`src/rtl/rnd_range_gen_pkg.sv`:
```
// Shared types and helpers for the bounded-range random generator.
// Holds the draw-engine state encoding, the default LFSR constants and the
// range-to-mask helper used when a request is accepted.
package rnd_range_gen_pkg;

  typedef enum logic [1:0] {
    RND_IDLE,
    RND_DRAW,
    RND_DONE
  } rnd_state_e;

  // Widest range/result the mask helper handles; OUT_W must not exceed this.
  localparam int RND_MAX_W = 32;

  // Default 16-bit polynomial and non-zero power-up state.
  localparam logic [15:0] RND_DEF_TAPS = 16'hD008;
  localparam logic [15:0] RND_DEF_SEED = 16'hACE1;

  // Smallest all-ones value (2^k-1) that is >= range_v: every bit at or below
  // the most significant set bit of range_v is set. range_v = 0 gives 0.
  function automatic logic [RND_MAX_W-1:0] range_mask(input logic [RND_MAX_W-1:0] range_v);
    logic [RND_MAX_W-1:0] m;
    m[RND_MAX_W-1] = range_v[RND_MAX_W-1];
    for (int i = RND_MAX_W - 2; i >= 0; i--) begin
      m[i] = m[i+1] | range_v[i];
    end
    return m;
  endfunction

endpackage

```
`src/rtl/rnd_range_gen_if.sv`:
```
// Request/result handshake bundle of the random range generator.
// The slave side is the generator, the master side is the consumer.
interface rnd_range_gen_if #(
  parameter int WIDTH = 16,
  parameter int OUT_W = 8
);

  logic             req_valid_i;
  logic             req_ready_o;
  logic [OUT_W-1:0] range_i;
  logic             rnd_valid_o;
  logic             rnd_ready_i;
  logic [OUT_W-1:0] rnd_o;
  logic [WIDTH-1:0] rnd_num_o;

  modport slave (
    input  req_valid_i,
    input  range_i,
    input  rnd_ready_i,
    output req_ready_o,
    output rnd_valid_o,
    output rnd_o,
    output rnd_num_o
  );

  modport master (
    output req_valid_i,
    output range_i,
    output rnd_ready_i,
    input  req_ready_o,
    input  rnd_valid_o,
    input  rnd_o,
    input  rnd_num_o
  );

endinterface

```
`src/rtl/rnd_range_gen_lfsr_core.sv`:
```
// Free-running Fibonacci LFSR with synchronous seed reload.
// Optional macro RND_LOCKUP_GUARD_EN: an all-zero state (reachable only by
// loading a zero seed) is replaced by SEED on the following edge.
module rnd_range_gen_lfsr_core #(
  parameter int               WIDTH = 16,
  parameter logic [WIDTH-1:0] TAPS  = 16'hD008,
  parameter logic [WIDTH-1:0] SEED  = 16'hACE1
) (
  input  logic             clk_i,
  input  logic             rst_i,
  input  logic             load_i,
  input  logic [WIDTH-1:0] seed_i,
  output logic [WIDTH-1:0] state_o
);

  logic [WIDTH-1:0] state_q;

  // State update: reset, then reload, then (optionally) lockup escape, else shift.
  always_ff @(posedge clk_i) begin
    if (rst_i) begin
      state_q <= SEED;
    end else if (load_i) begin
      state_q <= seed_i;
`ifdef RND_LOCKUP_GUARD_EN
    end else if (state_q == '0) begin
      state_q <= SEED;
`endif
    end else begin
      state_q <= {state_q[WIDTH-2:0], ^(state_q & TAPS)};
    end
  end

  assign state_o = state_q;

endmodule

```
`src/rtl/rnd_range_gen.sv`:
```
// Bounded-range random generator: LFSR source plus a req/ack draw engine that
// returns a uniform value in [0, range] by mask-and-reject sampling, folding
// the last candidate back into range after MAX_TRIES rejected attempts.
// Optional macro RND_LOCKUP_GUARD_EN enables the LFSR zero-state escape.
module rnd_range_gen
  import rnd_range_gen_pkg::*;
#(
  parameter int               WIDTH     = 16,
  parameter logic [WIDTH-1:0] TAPS      = RND_DEF_TAPS,
  parameter logic [WIDTH-1:0] SEED      = RND_DEF_SEED,
  parameter int               OUT_W     = 8,
  parameter int               MAX_TRIES = 8
) (
  input  logic             clk_i,
  input  logic             rst_i,
  input  logic             seed_load_i,
  input  logic [WIDTH-1:0] seed_i,
  rnd_range_gen_if.slave   bus
);

  // Retry counter only needs to reach MAX_TRIES-1; keep at least one bit.
  localparam int               TRY_W    = (MAX_TRIES > 1) ? $clog2(MAX_TRIES) : 1;
  localparam logic [TRY_W-1:0] LAST_TRY = TRY_W'(MAX_TRIES - 1);

  logic [WIDTH-1:0] lfsr_state;
  rnd_state_e       fsm_q;
  logic [TRY_W-1:0] tries_q;
  logic [OUT_W-1:0] range_q;
  logic [OUT_W-1:0] mask_q;
  logic [OUT_W-1:0] rnd_q;
  logic             req_ready_q;
  logic             rnd_valid_q;
  logic [OUT_W-1:0] cand;

  // A rejected candidate lies in (range, mask]; since mask <= 2*range+1,
  // subtracting range+1 always lands inside [0, range]. range+1 needs one
  // extra bit so range = all-ones does not wrap.
  function automatic logic [OUT_W-1:0] fold_down(input logic [OUT_W-1:0] c,
                                                 input logic [OUT_W-1:0] r);
    return OUT_W'({1'b0, c} - ({1'b0, r} + (OUT_W + 1)'(1)));
  endfunction

  rnd_range_gen_lfsr_core #(
    .WIDTH (WIDTH),
    .TAPS  (TAPS),
    .SEED  (SEED)
  ) u_lfsr (
    .clk_i   (clk_i),
    .rst_i   (rst_i),
    .load_i  (seed_load_i),
    .seed_i  (seed_i),
    .state_o (lfsr_state)
  );

  // Candidate for this cycle's attempt, taken from the live LFSR state.
  assign cand = lfsr_state[OUT_W-1:0] & mask_q;

  // Draw engine: accept a range, try one candidate per cycle, hold the result.
  always_ff @(posedge clk_i) begin
    if (rst_i) begin
      fsm_q       <= RND_IDLE;
      tries_q     <= '0;
      range_q     <= '0;
      mask_q      <= '0;
      rnd_q       <= '0;
      req_ready_q <= 1'b1;
      rnd_valid_q <= 1'b0;
    end else begin
      case (fsm_q)
        RND_IDLE: begin
          if (bus.req_valid_i && req_ready_q) begin
            range_q     <= bus.range_i;
            mask_q      <= OUT_W'(range_mask(RND_MAX_W'(bus.range_i)));
            tries_q     <= '0;
            req_ready_q <= 1'b0;
            fsm_q       <= RND_DRAW;
          end
        end
        RND_DRAW: begin
          if (cand <= range_q) begin
            rnd_q       <= cand;
            rnd_valid_q <= 1'b1;
            fsm_q       <= RND_DONE;
          end else if (tries_q == LAST_TRY) begin
            rnd_q       <= fold_down(cand, range_q);
            rnd_valid_q <= 1'b1;
            fsm_q       <= RND_DONE;
          end else begin
            tries_q <= tries_q + TRY_W'(1);
          end
        end
        RND_DONE: begin
          if (bus.rnd_ready_i) begin
            rnd_valid_q <= 1'b0;
            req_ready_q <= 1'b1;
            tries_q     <= '0;
            fsm_q       <= RND_IDLE;
          end
        end
        default: begin
          fsm_q       <= RND_IDLE;
          req_ready_q <= 1'b1;
          rnd_valid_q <= 1'b0;
        end
      endcase
    end
  end

  assign bus.req_ready_o = req_ready_q;
  assign bus.rnd_valid_o = rnd_valid_q;
  assign bus.rnd_o       = rnd_q;
  assign bus.rnd_num_o   = lfsr_state;

endmodule
```
`src/flat_wrapper.sv`:
```
// flat-port wrapper written by rule: the top's interface ports become plain ports
module rnd_range_gen_flat import rnd_range_gen_pkg::*;
#(
  parameter int               WIDTH     = 16,
  parameter logic [WIDTH-1:0] TAPS      = RND_DEF_TAPS,
  parameter logic [WIDTH-1:0] SEED      = RND_DEF_SEED,
  parameter int               OUT_W     = 8,
  parameter int               MAX_TRIES = 8
)
  (clk_i, rst_i, seed_load_i, seed_i, bus_req_valid_i, bus_range_i, bus_rnd_ready_i, bus_req_ready_o, bus_rnd_valid_o, bus_rnd_o, bus_rnd_num_o);
  rnd_range_gen_if #(.WIDTH(WIDTH), .OUT_W(OUT_W)) bus_i ();
  input  logic clk_i;
  input  logic rst_i;
  input  logic seed_load_i;
  input  logic [WIDTH-1:0] seed_i;
  input wire logic [$bits(bus_i.req_valid_i)-1:0] bus_req_valid_i;
  input wire logic [$bits(bus_i.range_i)-1:0] bus_range_i;
  input wire logic [$bits(bus_i.rnd_ready_i)-1:0] bus_rnd_ready_i;
  output wire logic [$bits(bus_i.req_ready_o)-1:0] bus_req_ready_o;
  output wire logic [$bits(bus_i.rnd_valid_o)-1:0] bus_rnd_valid_o;
  output wire logic [$bits(bus_i.rnd_o)-1:0] bus_rnd_o;
  output wire logic [$bits(bus_i.rnd_num_o)-1:0] bus_rnd_num_o;
  assign bus_i.req_valid_i = bus_req_valid_i;
  assign bus_i.range_i = bus_range_i;
  assign bus_i.rnd_ready_i = bus_rnd_ready_i;
  assign bus_req_ready_o = bus_i.req_ready_o;
  assign bus_rnd_valid_o = bus_i.rnd_valid_o;
  assign bus_rnd_o = bus_i.rnd_o;
  assign bus_rnd_num_o = bus_i.rnd_num_o;
  rnd_range_gen #(.WIDTH(WIDTH), .TAPS(TAPS), .SEED(SEED), .OUT_W(OUT_W), .MAX_TRIES(MAX_TRIES)) u_core (.clk_i(clk_i), .rst_i(rst_i), .seed_load_i(seed_load_i), .seed_i(seed_i), .bus(bus_i));
endmodule
```
`config.mk`:
```
export PLATFORM = ihp-sg13g2
export DESIGN_NAME = rnd_range_gen_flat
export DESIGN_NICKNAME = d
export VERILOG_FILES = /design/src/rtl/rnd_range_gen_pkg.sv /design/src/rtl/rnd_range_gen_if.sv /design/src/rtl/rnd_range_gen_lfsr_core.sv /design/src/rtl/rnd_range_gen.sv /design/src/flat_wrapper.sv
export SDC_FILE = /design/constraint.sdc
export NUM_CORES = 1
export LEC_CHECK = 0
export ABC_AREA = 1
export BUFFER_PORTS_ARGS = -buffer_cell sg13g2_buf_2
export CAP_MARGIN = 10
export CORE_MARGIN = 20
export CORE_UTILIZATION = 24
export CTS_CLUSTER_DIAMETER = 50
export DETAILED_ROUTE_END_ITERATION = 8
export PLACE_DENSITY = 0.41
export SKIP_CTS_REPAIR_TIMING = 1
export SYNTH_ARGS = -nofsm -noshare
export SYNTH_HDL_FRONTEND = slang
export SYNTH_SLANG_ARGS = --single-unit
export TNS_END_PERCENT = 1
```
`constraint.sdc`:
```
create_clock -name clk_i -period 1.4 [get_ports clk_i]
set_input_delay 0.35 -clock clk_i [delete_from_list [all_inputs] [get_ports clk_i]]
set_output_delay 0.35 -clock clk_i [all_outputs]
set_load 0.1 [all_outputs]
```
; After elaboration in Yosys (flattened, before gate mapping)
; Cells that the tools add are included.
[classes]
muxes = 20
n_lt_le_gt_ge = 1
n_reduce_logical = 11
eq_ne = 8
bitwise_logic = 10
addsub = 3
[ops]
columns = operator, n
row1 = two-way mux 16 bit, 1
row2 = two-way mux 8 bit, 2
row3 = parity 16 bit, 1
row4 = two-way mux 3 bit, 4
row5 = case mux 3 bit (3 select lines), 1
row6 = AND reduction 3 bit, 3
row7 = adder 8 x 1 -> 8 bit (second input constant), 1
row8 = AND 8 bit, 1
row9 = less-or-equal comparator 8 bit, 1
row10 = two-way mux 2 bit, 4
row11 = subtractor 8 bit, 1
row12 = bitwise OR 1 bit, 7
row13 = inequality test 2 bit (second input constant), 3
row14 = case mux 1 bit (3 select lines), 2
row15 = case mux 2 bit (3 select lines), 1
row16 = two-way mux 1 bit, 5
row17 = AND reduction 5 bit, 1
row18 = AND reduction 2 bit, 2
row19 = adder 3 x 1 -> 3 bit (second input constant), 1
row20 = equality test 3 bit (second input constant), 1
row21 = inequality test 3 x 1 -> 1 bit (second input constant), 1
row22 = nonzero test 3 bit, 1
row23 = equality test 2 x 1 -> 1 bit (second input constant), 1
row24 = equality test 2 bit (second input constant), 1
row25 = 5 further kinds, 6
[totals]
output_inout_bits = 26
input_bits = 29
elab_cells = 61
ff_bits = 47

; Logic depth before layout (Yosys ltp)
; Gate-level depths: netlist (run 1).
[depth]
word_depth = 7
depth_mapped = 14
depth_no_buf = 14

; Hierarchy
; From an unflattened synthesis (run 1), not the netlist that was laid out.
[hier_totals]
cells_unflattened = 330
hier_area_um2 = 4786.4
[by_module_without_submodules]
columns = module, cells_per_inst, n_inst, seq_area_each_um2, area_per_inst_um2
row1 = rnd_range_gen, 252, 1, 1469.7, 3342.1
row2 = rnd_range_gen_lfsr_core, 78, 1, 783.8, 1444.3

; Least setup slack after synthesis (run 1)
; Ideal clock, no wire load.
[synth_timing]
path_kind = register to register
start = register u_core.u_lfsr.state_q[2], in the netlist u_core.u_lfsr.state_o[2]
end = register u_core.rnd_q[7], in the netlist u_core.bus.rnd_o[7]
slack_ns = -0.300
arrival_time_ns = 1.574
stages_incl_launch_ff = 13
setup_time_ns = 0.125
synth_period_minus_slack_ns = 1.700
n_path_buf = 1
t_required_ns = 1.275
cell_sequence = dfrbpq_1 > nand2_2 > xnor2_1 > nor2b_2 > nor2b_2 > nand2_2 > nand3_1 > nand3_1 > nand3_1 > nand2_2 > buf_8 > nand2_2 > a21oi_2
[synth_between]
elab_chain_len = 4
elab_cells_between_ends = 7
cone_classes = add/sub: 1 / order compare: 1 / mux: 2 / bitwise: 1 / reduce/logical: 2
[synth_rtl]
columns = element, line
row1 = start: declaration, rnd_range_gen_lfsr_core.sv:16  ; logic [WIDTH-1:0] state_q;
row2 = start signal: assignment, rnd_range_gen_lfsr_core.sv:23  ; state_q <= seed_i;
row3 = start signal: assignment, rnd_range_gen_lfsr_core.sv:29  ; state_q <= {state_q[WIDTH-2:0], ^(state_q & TAPS)};
row4 = AND 8 bit (*), rnd_range_gen.sv:56  ; assign cand = lfsr_state[OUT_W-1:0] & mask_q;
row5 = subtractor 8 bit or less-or-equal comparator 8 bit (tied branches), "rnd_range_gen.sv:40, rnd_range_gen.sv:80"
row6 = two-way mux 8 bit or nonzero test 2 bit (tied branches), -
row7 = two-way mux 8 bit or AND reduction 2 bit (tied branches), -
row8 = end signal: assignment, rnd_range_gen.sv:81  ; rnd_q <= cand;
row9 = end signal: assignment, rnd_range_gen.sv:85  ; rnd_q <= fold_down(cand, range_q);
row10 = end: declaration, rnd_range_gen.sv:30  ; logic [OUT_W-1:0] rnd_q;
; Mark *: on every way between the ends. The rest lies on a longest branch, timed or not. The select of a mux whose other input is x is not followed.
; A chain may end at the register's enable or synchronous reset.

; Final worst setup path (run 1)
[layout_timing]
start = register u_core.mask_q[2]
end = register u_core.rnd_q[6], in the netlist u_core.bus.rnd_o[6]
[layout_between]
elab_chain_len = 4
elab_cells_between_ends = 7
cone_classes = add/sub: 1 / order compare: 1 / mux: 2 / bitwise: 1 / reduce/logical: 2
[layout_rtl]
columns = element, line
row1 = start: declaration, rnd_range_gen.sv:29  ; logic [OUT_W-1:0] mask_q;
row2 = start signal: assignment, rnd_range_gen.sv:73  ; mask_q <= OUT_W'(range_mask(RND_MAX_W'(bus.range_i)));
row3 = AND 8 bit (*), rnd_range_gen.sv:56
row4 = subtractor 8 bit or less-or-equal comparator 8 bit (tied branches), "rnd_range_gen.sv:40, rnd_range_gen.sv:80"
row5 = two-way mux 8 bit or nonzero test 2 bit (tied branches), -
row6 = two-way mux 8 bit or AND reduction 2 bit (tied branches), -
; Marked as above.

==> impl_metrics.json, run 1 <==
{
  "synth_cell_types": 27,
  "synthesis.area_um2": 4500,
  "relSlewSlack": 0.912,
  "hold_class": "in2reg",
  "irDropWorstVdd_v": 0.0170,
  "leakage_nw": 773,
  "drv_fanout": 0,
  "synthTopCellsByCount": "46 x a21oi_1, 46 x dfrbpq_1, 43 x inv_1",
  "cp.required_ps": 1530,
  "layout_setup_ws_ps": -25.0,
  "min_delay_path_depth": 3,
  "initial_core_util": 0.249,
  "cp.arrival_ps": 1560,
  "min_period_ps": 1420,
  "ys_dominant_reg_cell": "dfrbpq_1",
  "r2r.worst_path.cells": 14,
  "synth_warnings": 1,
  "synth.top_cell.area_share": 0.501,
  "grt.total_usage": 0.0433,
  "yosysSeqAreaShare": 0.501,
  "drt_first_iter_violations": 46,
  "clock.fmax_mhz": 702,
  "cp-start-kind": "flop",
  "core_area_um2": 18000,
  "ios": 55,
  "synthCells": 308,
  "grt_max_degree": 9,
  "num_antenna_cells": 0,
  "timing.final.crit_share": 1.02,
  "avgSynthCellArea_um2": 14.6,
  "final_nets": 490,
  "synth.area.top_cells": "dfrbpq_1 50%, a21oi_1 9.3%, o21ai_1 6.9%, nand2_1 6.8%, inv_1 5.2%",
  "violations": "negative setup slack",
  "wl_per_cell_um": 20.9,
  "synth-seq-cells": 46,
  "num_rows": 35,
  "hold_viol": 0,
  "clock_latency_ps": 240,
  "status": "finished with violations",
  "final_antenna_net_count": 0,
  "p_comb_frac": 0.300,
  "antenna_found_initial": 0,
  "setup_violations": 2,
  "maxSlewViolCount": 0,
  "numCtsBuffers": 9,
  "ctsHtreeMaxLevel": 3,
  "clk_pin_slew_worst_paths_ps": 50,
  "chipHeight_um": 177,
  "grt_pass1_vias": 2342,
  "max-clock-path-buffers": 2,
  "clkSinkCount": 46,
  "critPathKind": "reg2reg",
  "tapCellCount": 0,
  "critPathCaptureType": "flop",
  "drive_above_1_share": 0.239,
  "power.internal_w": 0.00266,
  "die_w_um": 177,
  "root_buffer": "buf_4",
  "port_buffers": 54,
  "p_sw_w": 0.00112,
  "drv_cap": 0,
  "vias": 2277,
  "area_delta_synth_final_pct": 30.3,
  "cts_tree": "built",
  "gr-total-overflow": 0,
  "drt-pass1-iter-count": 4,
  "utilization": 0.325,
  "dp_hpwl_mm": 7.87,
  "rsz0062_at_grt": "true",
  "grt_pass1_wl_mm": 14.8,
  "p_seq_frac": 0.545,
  "yosysTopAreaCell": "dfrbpq_1",
  "avgViaCountPerCell": 4.90,
  "dp_cells": 436,
  "route.detailed.drc": 0,
  "pre_cts_slack_ps": -31.8,
  "power.share.clock": 0.155,
  "hold-worst-slack_ps": 270,
  "powerDensity_nw_per_um2": 644,
  "layout.cells.non_filler": 465,
  "die_area_um2": 31300,
  "worst_slew_pin_slew_ps": 220,
  "sw_frac_of_total": 0.296,
  "routed_wl_mm": 9.72,
  "path_max_fanout": 7,
  "gp_congestion": 0.527,
  "fin_skew_ps": 6.84
}
==> final timing paths <==
check	from	to	slack, ps
setup reg to reg	u_core.mask_q[2]$_SDFFE_PP0P_	u_core.bus.rnd_o[6]$_SDFFE_PP0P_	-20
setup / recovery	u_core.mask_q[2]$_SDFFE_PP0P_	u_core.bus.rnd_o[6]$_SDFFE_PP0P_	-20
hold / removal	seed_i[14]	u_core.u_lfsr.state_o[14]$_SDFF_PP0_	270
hold reg to reg	u_core.u_lfsr.state_o[10]$_SDFF_PP1_	u_core.u_lfsr.state_o[11]$_SDFF_PP1_	300
==> final cells by class <==
class                   instances  area, um2
fillers                      1248      12200
flip-flops and latches         46       2270
multi-input cells             206       1950
repair buffers                108        898
tie cells                      46        334
inverters                      44        241
clock buffers                  13        160
clock inverters                 2       10.9
==> cells in the final DEF, fill, tap and decap left out, types with 6 or more instances in the layout <==
| cell type | instances |
|---|---|
| nand2_2 | 11 |
| dfrbpq_2 | 8 |
| a21oi_1 | 43 |
| buf_1 | 52 |
| nand3_1 | 11 |
| buf_2 | 59 |
| a21oi_2 | 6 |
| buf_4 | 10 |
| o21ai_1 | 34 |
| nor2_1 | 20 |
| tiehi | 46 |
| nand2_1 | 39 |
| dfrbpq_1 | 38 |
| inv_1 | 45 |
==> state kept, by name (all words and copies together) (netlist names) <==
name / cells
u_core.u_lfsr.state_o: 16
u_core.bus.rnd_o: 8
u_core.mask_q: 8
u_core.range_q: 7
u_core.tries_q: 3
u_core.fsm_q: 2
u_core.bus.req_ready_o: 1
u_core.bus.rnd_valid_o: 1
==> power by group through the flow <==
stage	combinational (W)	sequential, W	clock, W
3_3_place_gp	0.00106	0.00208	0
3_5_place_dp	0.00106	0.00209	0
5_1_grt	0.00125	0.00207	0.000667
2_1_floorplan	0.000524	0.00233	0
6_report	0.00113	0.00206	0.000585
4_1_cts	0.00107	0.00206	0.000617
==> critical path: stages, from the launching register on <==
cell      delay, ps
dfrbpq_2        200
nand2_2          50
xnor2_1         120
nor2b_2         140
nor2b_2          40
nand2_2          30
nand3_1         100
buf_1            90
nand2_1          50
nor2_1           50
nor2b_2         120
buf_2           130
o21ai_1          70
nor2_1           80
nor2_2           40
==> per-stage QoR <==
step           instance area [um2]  power [W]  setup TNS, ps
6_report                      5860    0.00378          -33.4
3_3_place_gp                  5530    0.00315          -11.4
3_5_place_dp                  5530    0.00315           -173
5_1_grt                       5860    0.00399          -1350
2_1_floorplan                 4840    0.00285          -1280
4_1_cts                       5700    0.00375           -388
==> layer usage <==
metal   track usage  wire length, um  vias to the layer above  share of wire
Metal5            0                0                        -              0
Metal4            0              140                        0          0.014
Metal3       0.0776             4730                       21           0.49
Metal2       0.0976             4840                      963           0.50
Metal1            -                -                     1293              -
==> cell families (layout without fill, tap and decap cells) <==
logic type             count (synthesis)  count (layout)  share of synthesized area
AND/OR/NAND/NOR                      114             114                      0.223
AO/OA/AOI/OAI                         84              84                      0.174
buffers and inverters                 55             167                     0.0750
flip-flops                            46              46                      0.501
XOR/XNOR                               8               8                     0.0258
other                                  1              46                    0.00161
No activity file was read; power rests on OpenSTA's default activity.
==> inputs of run 2 (changes only) <==
Settings changed: PLACE_DENSITY 0.41 to 0.4, SYNTH_HIERARCHICAL from default to 1.
==> run 2 against run 1 <==
Register-to-register slack improved by 30 ps. Hold slack improved by 22 ps. Utilization fell by 0.96 points. Critical endpoint is now u_core/bus.rnd_o[4]$_SDFFE_PP0P_. The flow now finishes without violations. Largest power group unchanged. Flip-flop and latch count did not move. Critical path type unchanged. First-iteration DRC count did not move. Die area rose by 4.9%.
==> impl_metrics.json, run 2 <==
{
  "route.detailed.drc": 0,
  "drv_cap": 0,
  "grt.total_usage": 0.0396,
  "synthTopCellsByCount": "63 x nand2_1, 56 x inv_1, 46 x dfrbpq_1",
  "wl_per_cell_um": 20.1,
  "max-clock-path-buffers": 2,
  "synth_warnings": 5,
  "ctsHtreeMaxLevel": 3,
  "routed_wl_mm": 9.49,
  "grt_pass1_wl_mm": 14.5,
  "ys_dominant_reg_cell": "dfrbpq_1",
  "gp_congestion": 0.538,
  "ios": 55,
  "cp-start-kind": "flop",
  "yosysTopAreaCell": "dfrbpq_1",
  "rsz0062_at_grt": "true",
  "wl_metal3_mm": 4.55,
  "core_area_um2": 19100,
  "detailed_place.area_um2": 5590,
  "vias": 2248,
  "avgSynthCellArea_um2": 14.5,
  "synth.top_cell.area_share": 0.471,
  "synth-seq-cells": 46,
  "die_area_um2": 32800,
  "numCtsBuffers": 9,
  "synth_most_common_cell": "nand2_1",
  "hold_viol": 0,
  "power.internal_w": 0.00282,
  "hold_class": "reg2reg",
  "p_comb_frac": 0.256,
  "tapCellCount": 0,
  "drt-pass1-iter-count": 4,
  "clock.fmax_mhz": 717,
  "root_buffer": "buf_8",
  "synth.area.top_cells": "dfrbpq_1 47%, nand2_1 9.6%, a21oi_1 6.8%, o21ai_1 6.4%, inv_1 6.4%",
  "sw_frac_of_total": 0.279,
  "initial_core_util": 0.250,
  "irDropWorstVdd_v": 0.00623,
  "area_delta_synth_final_pct": 26.1,
  "final_antenna_net_count": 0,
  "path_max_fanout": 7,
  "yosysSeqAreaShare": 0.471,
  "highest_layer": "Metal4",
  "maxSlewViolCount": 0,
  "layout_setup_ws_ps": 6.13,
  "num_rows": 36,
  "synthesis.area_um2": 4790,
  "drv_fanout": 0,
  "min_period_ps": 1390,
  "fillers": 1345,
  "clkSinkCount": 46,
  "wl_metal4_um": 109,
  "die_w_um": 181,
  "leakage_nw": 836,
  "timing.final.crit_share": 0.996,
  "cts_tree": "built",
  "relSlewSlack": 0.911,
  "status": "finished, final reports clean",
  "gr-total-overflow": 0,
  "wl_metal2_mm": 4.83,
  "synth_cell_types": 28,
  "p_seq_frac": 0.519,
  "dp_hpwl_mm": 7.65,
  "worst_slew_pin_slew_ps": 223,
  "p_sw_w": 0.00109,
  "drt_first_iter_violations": 46,
  "clock_latency_ps": 180,
  "fin_skew_ps": 6.03,
  "critPathCaptureType": "flop",
  "antenna_found_initial": 0,
  "port_buffers": 54,
  "setup_violations": 0,
  "fin_area_um2": 6040,
  "synthCells": 330,
  "cp.required_ps": 1450,
  "grt_pass1_vias": 2365,
  "chipHeight_um": 181,
  "pre_cts_slack_ps": -9.21,
  "grt_max_degree": 9,
  "power.share.clock": 0.225,
  "final_nets": 496,
  "cp.arrival_ps": 1450,
  "layout_common_cells": "58 x inv_1, 58 x buf_2, 47 x nand2_1",
  "num_antenna_cells": 0,
  "largest_register_ffs": 16,
  "drive_above_1_share": 0.276,
  "powerDensity_nw_per_um2": 649,
  "critPathKind": "reg2reg",
  "avgViaCountPerCell": 4.77,
  "clk_pin_slew_worst_paths_ps": 30
}
-- run 2: area by class of cell --
| class | instances | area (um2) | share of cell area |
|---|---|---|---|
| Sequential cell | 46 | 2270 | 0.376 |
| Multi-Input combinational cell | 212 | 2020 | 0.335 |
| Timing Repair Buffer | 94 | 836 | 0.139 |
| Tie cell | 46 | 334 | 0.0553 |
| Inverter | 58 | 323 | 0.0535 |
| Clock buffer | 13 | 241 | 0.0400 |
| Clock inverter | 2 | 10.9 | 0.00180 |
-- run 2: power groups by stage --
stage | clock, W | combinational, W | sequential (W)
floorplan | 0 | 0.000498 | 0.00228
CTS | 0.000915 | 0.000932 | 0.00203
finish | 0.000881 | 0.00100 | 0.00203
global placement | 0 | 0.000932 | 0.00205
detailed placement | 0 | 0.000929 | 0.00205
global route | 0.000972 | 0.00110 | 0.00205
-- run 2: metal layers --
layer,vias to the layer above,global-route usage
Metal2,936,0.0874
Metal1,1297,-
Metal5,-,0
Metal3,15,0.0724
Metal4,0,0
-- run 2: critical path: stages, from the launching register on --
cell      delay [ps]
dfrbpq_2         190
nand2_2           70
xnor2_1          140
nor2b_2          110
nor2b_2           70
nand2_2           60
nand3_1           50
nand3_1          110
nand3_1          100
nand2_2          120
buf_8            120
nand2_1           40
nand2_2           50
nor2_2            50
-- run 2: final timing paths --
path                                   startpoint                              endpoint  slack (ps)  depth (start not counted)
min reg2reg  u_core/u_lfsr/state_o[10]$_SDFF_PP1_  u_core/u_lfsr/state_o[11]$_SDFF_PP1_         290                          2
max reg2reg         u_core/mask_q[2]$_SDFFE_PP0P_      u_core/bus.rnd_o[4]$_SDFFE_PP0P_           6                         13
max                 u_core/mask_q[2]$_SDFFE_PP0P_      u_core/bus.rnd_o[4]$_SDFFE_PP0P_           6                         13
min          u_core/u_lfsr/state_o[10]$_SDFF_PP1_  u_core/u_lfsr/state_o[11]$_SDFF_PP1_         290                          2
-- run 2: cell families (layout without fill, tap and decap cells) --
kind of cell	after synthesis	count (layout)	share of synthesized area
AND/OR/NAND/NOR	124	124	0.219
AO/OA/AOI/OAI	77	77	0.153
buffers and inverters	70	167	0.120
flip-flops	46	46	0.471
XOR/XNOR	11	11	0.0334
other	2	46	0.00303
-- run 2: per-stage QoR --
stage | utilization | setup TNS, ps | std cells | total power (W) | hold WS [ps]
floorplan | - | -549 | 374 | 0.00277 | 279
global placement | 0.292 | 0 | 445 | 0.00298 | 286
detailed placement | 0.292 | -19.5 | 445 | 0.00298 | 288
CTS | 0.305 | -84.9 | 460 | 0.00388 | 297
global route | 0.315 | -852 | 471 | 0.00412 | 315
finish | 0.315 | 0 | 471 | 0.00391 | 292
==> inputs of run 3 (changes only) <==
Settings changed: ABC_AREA 1 to 0, CORE_ASPECT_RATIO from default to 2, CORE_MARGIN 20 to 22.
==> run 3 against run 2 <==
The flow now finishes with violations (negative setup slack). Sequential share of layout area fell by 0.87 points. Non-clock buffer count up 25. Sequential power fell by 3%. Combinational power decreased by 17%. Largest power group unchanged. Largest cell class unchanged. Routed wire length up 23%. Setup slack got worse by 60 ps. Highest routed layer unchanged. Power fell by 6.2%.
==> impl_metrics.json, run 3 <==
{
  "irDropWorstVdd_v": 0.0263,
  "initial_core_util": 0.241,
  "gp_congestion": 0.519,
  "layout_setup_ws_ps": -54.2,
  "drive_above_1_share": 0.212,
  "wl_metal3_mm": 4.55,
  "critPathKind": "reg2reg",
  "clkSinkCount": 46,
  "ctsHtreeMaxLevel": 3,
  "synth.top_cell.area_share": 0.483,
  "pre_cts_slack_ps": -109,
  "clock_latency_ps": 180,
  "grt_pass1_vias": 2489,
  "r2r_slack_ps": -50,
  "grt.total_usage": 0.0483,
  "timing.final.crit_share": 1.04,
  "cp_slowest_stage_delay_ps": 280,
  "synthesis.area_um2": 4670,
  "routed_wl_mm": 11.7,
  "crit_cells": 10,
  "min_delay_path_depth": 2,
  "route.detailed.drc": 0,
  "r2r-end": "u_core/bus.rnd_o[6]$_SDFFE_PP0P_",
  "drt_first_iter_violations": 123,
  "clk_pin_slew_worst_paths_ps": 30,
  "crit_slowest_cell": "a221oi_1",
  "synth_most_common_cell": "nand2_1",
  "layout_commonest_cell": "buf_2",
  "r2r.worst_path.cells": 10,
  "worst_r2r_startpoint": "u_core/u_lfsr/state_o[4]$_SDFF_PP0_",
  "synth_warnings": 5,
  "p_total_w": 0.00367,
  "synth_cell_types": 31,
  "largest_register_ffs": 16,
  "tapCellCount": 0,
  "path_cells": "a21o_1 -> a22oi_1 -> buf_2 -> and2_1 -> a221oi_1 -> o21ai_1 -> buf_1 -> nor2_2 -> o21ai_1 -> a21oi_1",
  "powerDensity_nw_per_um2": 594,
  "numCtsBuffers": 9,
  "wl_metal2_mm": 6.82,
  "die_area_um2": 34400,
  "worst_slew_pin_slew_ps": 303,
  "vias": 2494,
  "yosysTopAreaCell": "dfrbpq_1",
  "synthTopCellsByCount": "50 x nand2_1, 46 x dfrbpq_1, 42 x a21oi_1",
  "hold-worst-slack_ps": 301,
  "ys_dominant_reg_cell": "dfrbpq_1",
  "yosysSeqAreaShare": 0.483,
  "relSlewSlack": 0.879,
  "clock.fmax_mhz": 688,
  "startpoint": "u_core/u_lfsr/state_o[4]$_SDFF_PP0_",
  "cp.required_ps": 1450,
  "max-clock-path-buffers": 2,
  "final_antenna_net_count": 0,
  "cts_tree": "built",
  "path_max_fanout": 5,
  "synthCells": 298,
  "layout.cells.non_filler": 467,
  "crit_path_frequent_cell": "o21ai_1",
  "synth.area.top_cells": "dfrbpq_1 48%, a21oi_1 8.2%, nand2_1 7.8%, nor2_1 4.0%, o21ai_1 3.9%",
  "rsz0062_at_grt": "true",
  "ios": 55,
  "avgViaCountPerCell": 5.34,
  "core_area_um2": 19300,
  "final_nets": 491,
  "synth-seq-cells": 46,
  "drv_cap": 0,
  "drt-pass1-iter-count": 4,
  "hold_class": "reg2reg",
  "fin_skew_ps": 4.06,
  "hold_viol": 0,
  "dp_cells": 445,
  "grt_max_degree": 9,
  "wl_per_cell_um": 25.0,
  "dp_hpwl_mm": 9.69,
  "path_delay_family": "compound AO/OA/AOI/OAI gates",
  "chipHeight_um": 241,
  "area_delta_synth_final_pct": 32.3,
  "antenna_found_initial": 0,
  "wl_metal4_um": 297,
  "cp-start-kind": "flop",
  "root_buffer": "buf_8",
  "critPathCaptureType": "flop",
  "avgSynthCellArea_um2": 15.7,
  "setup_violations": 7,
  "grt_pass1_wl_mm": 17.5,
  "gr-total-overflow": 0,
  "min_period_ps": 1450,
  "port_buffers": 54,
  "leakage_nw": 830,
  "status": "finished with violations",
  "num_antenna_cells": 0,
  "die_w_um": 143,
  "layout_common_cells": "62 x buf_2, 58 x buf_1, 46 x nand2_1, 46 x tiehi, 40 x a21oi_1",
  "drv_fanout": 0,
  "crit_end": "u_core/bus.rnd_o[6]$_SDFFE_PP0P_",
  "maxSlewViolCount": 0,
  "path_buf_inv": 2,
  "violations": "negative setup slack",
  "num_rows": 52,
  "cp.arrival_ps": 1500
}
## run 3: layout make-up
| type | instances | area [um2] |
|---|---|---|
| Fill cell | 1385 | 13200 |
| Sequential cell | 46 | 2270 |
| Multi-Input combinational cell | 233 | 2240 |
| Timing Repair Buffer | 119 | 1020 |
| Tie cell | 46 | 334 |
| Clock buffer | 14 | 249 |
| Inverter | 7 | 50.8 |
| Clock inverter | 2 | 10.9 |
## run 3: per-stage QoR
stage | util | setup TNS (ps) | area (um2)
after global placement | 0.302 | -330 | 5840
after detailed placement | 0.302 | -733 | 5840
after CTS | 0.315 | -930 | 6100
after global routing | 0.320 | -1350 | 6180
after floorplan | - | -418 | 5010
final | 0.320 | -138 | 6180
## run 3: logic make-up after synthesis
kind of cell | count (synthesis) | synth area share
simple gates | 138 | 0.250
compound gates | 79 | 0.166
flops | 46 | 0.483
buf+inv | 17 | 0.0431
xor+xnor | 9 | 0.0280
mux | 7 | 0.0272
other cells | 2 | 0.00311
## run 3: power breakdown
group	switching (W)	internal [W]	total, W
clock network	0.000357	0.000517	0.000875
logic	0.000541	0.000289	0.000831
registers	0.0000621	0.00190	0.00197
total	0.000961	0.00271	0.00367
## run 3: worst register-to-register path, stage delays in order, from the launching register on
cell and delay [ps]:
dfrbpq_2 200, a21o_1 110, a22oi_1 70, buf_2 100, and2_1 80, a221oi_1 280, o21ai_1 190, buf_1 110
nor2_2 40, o21ai_1 60, a21oi_1 80
## run 3: worst min path at each step
stage / startpoint / end / slack [ps]
floorplan: u_core/range_q[7]$_SDFFE_PP0P_ / u_core/range_q[7]$_SDFFE_PP0P_ / 290
global placement: u_core/u_lfsr/state_o[11]$_SDFF_PP1_ / u_core/u_lfsr/state_o[12]$_SDFF_PP0_ / 300
detailed placement: u_core/bus.rnd_o[7]$_SDFFE_PP0P_ / u_core/bus.rnd_o[7]$_SDFFE_PP0P_ / 300
CTS: u_core/bus.rnd_o[7]$_SDFFE_PP0P_ / u_core/bus.rnd_o[7]$_SDFFE_PP0P_ / 310
global route: u_core/bus.rnd_o[7]$_SDFFE_PP0P_ / u_core/bus.rnd_o[7]$_SDFFE_PP0P_ / 320
finish: u_core/bus.rnd_o[7]$_SDFFE_PP0P_ / u_core/bus.rnd_o[7]$_SDFFE_PP0P_ / 300
## run 3: routing by layer
layer   share of wire  global-route usage  vias up
Metal4          0.025            0.000814        0
Metal2           0.58               0.136     1075
Metal3           0.39              0.0644       52
Metal5              0                   0        -
Metal1              -                   -     1367
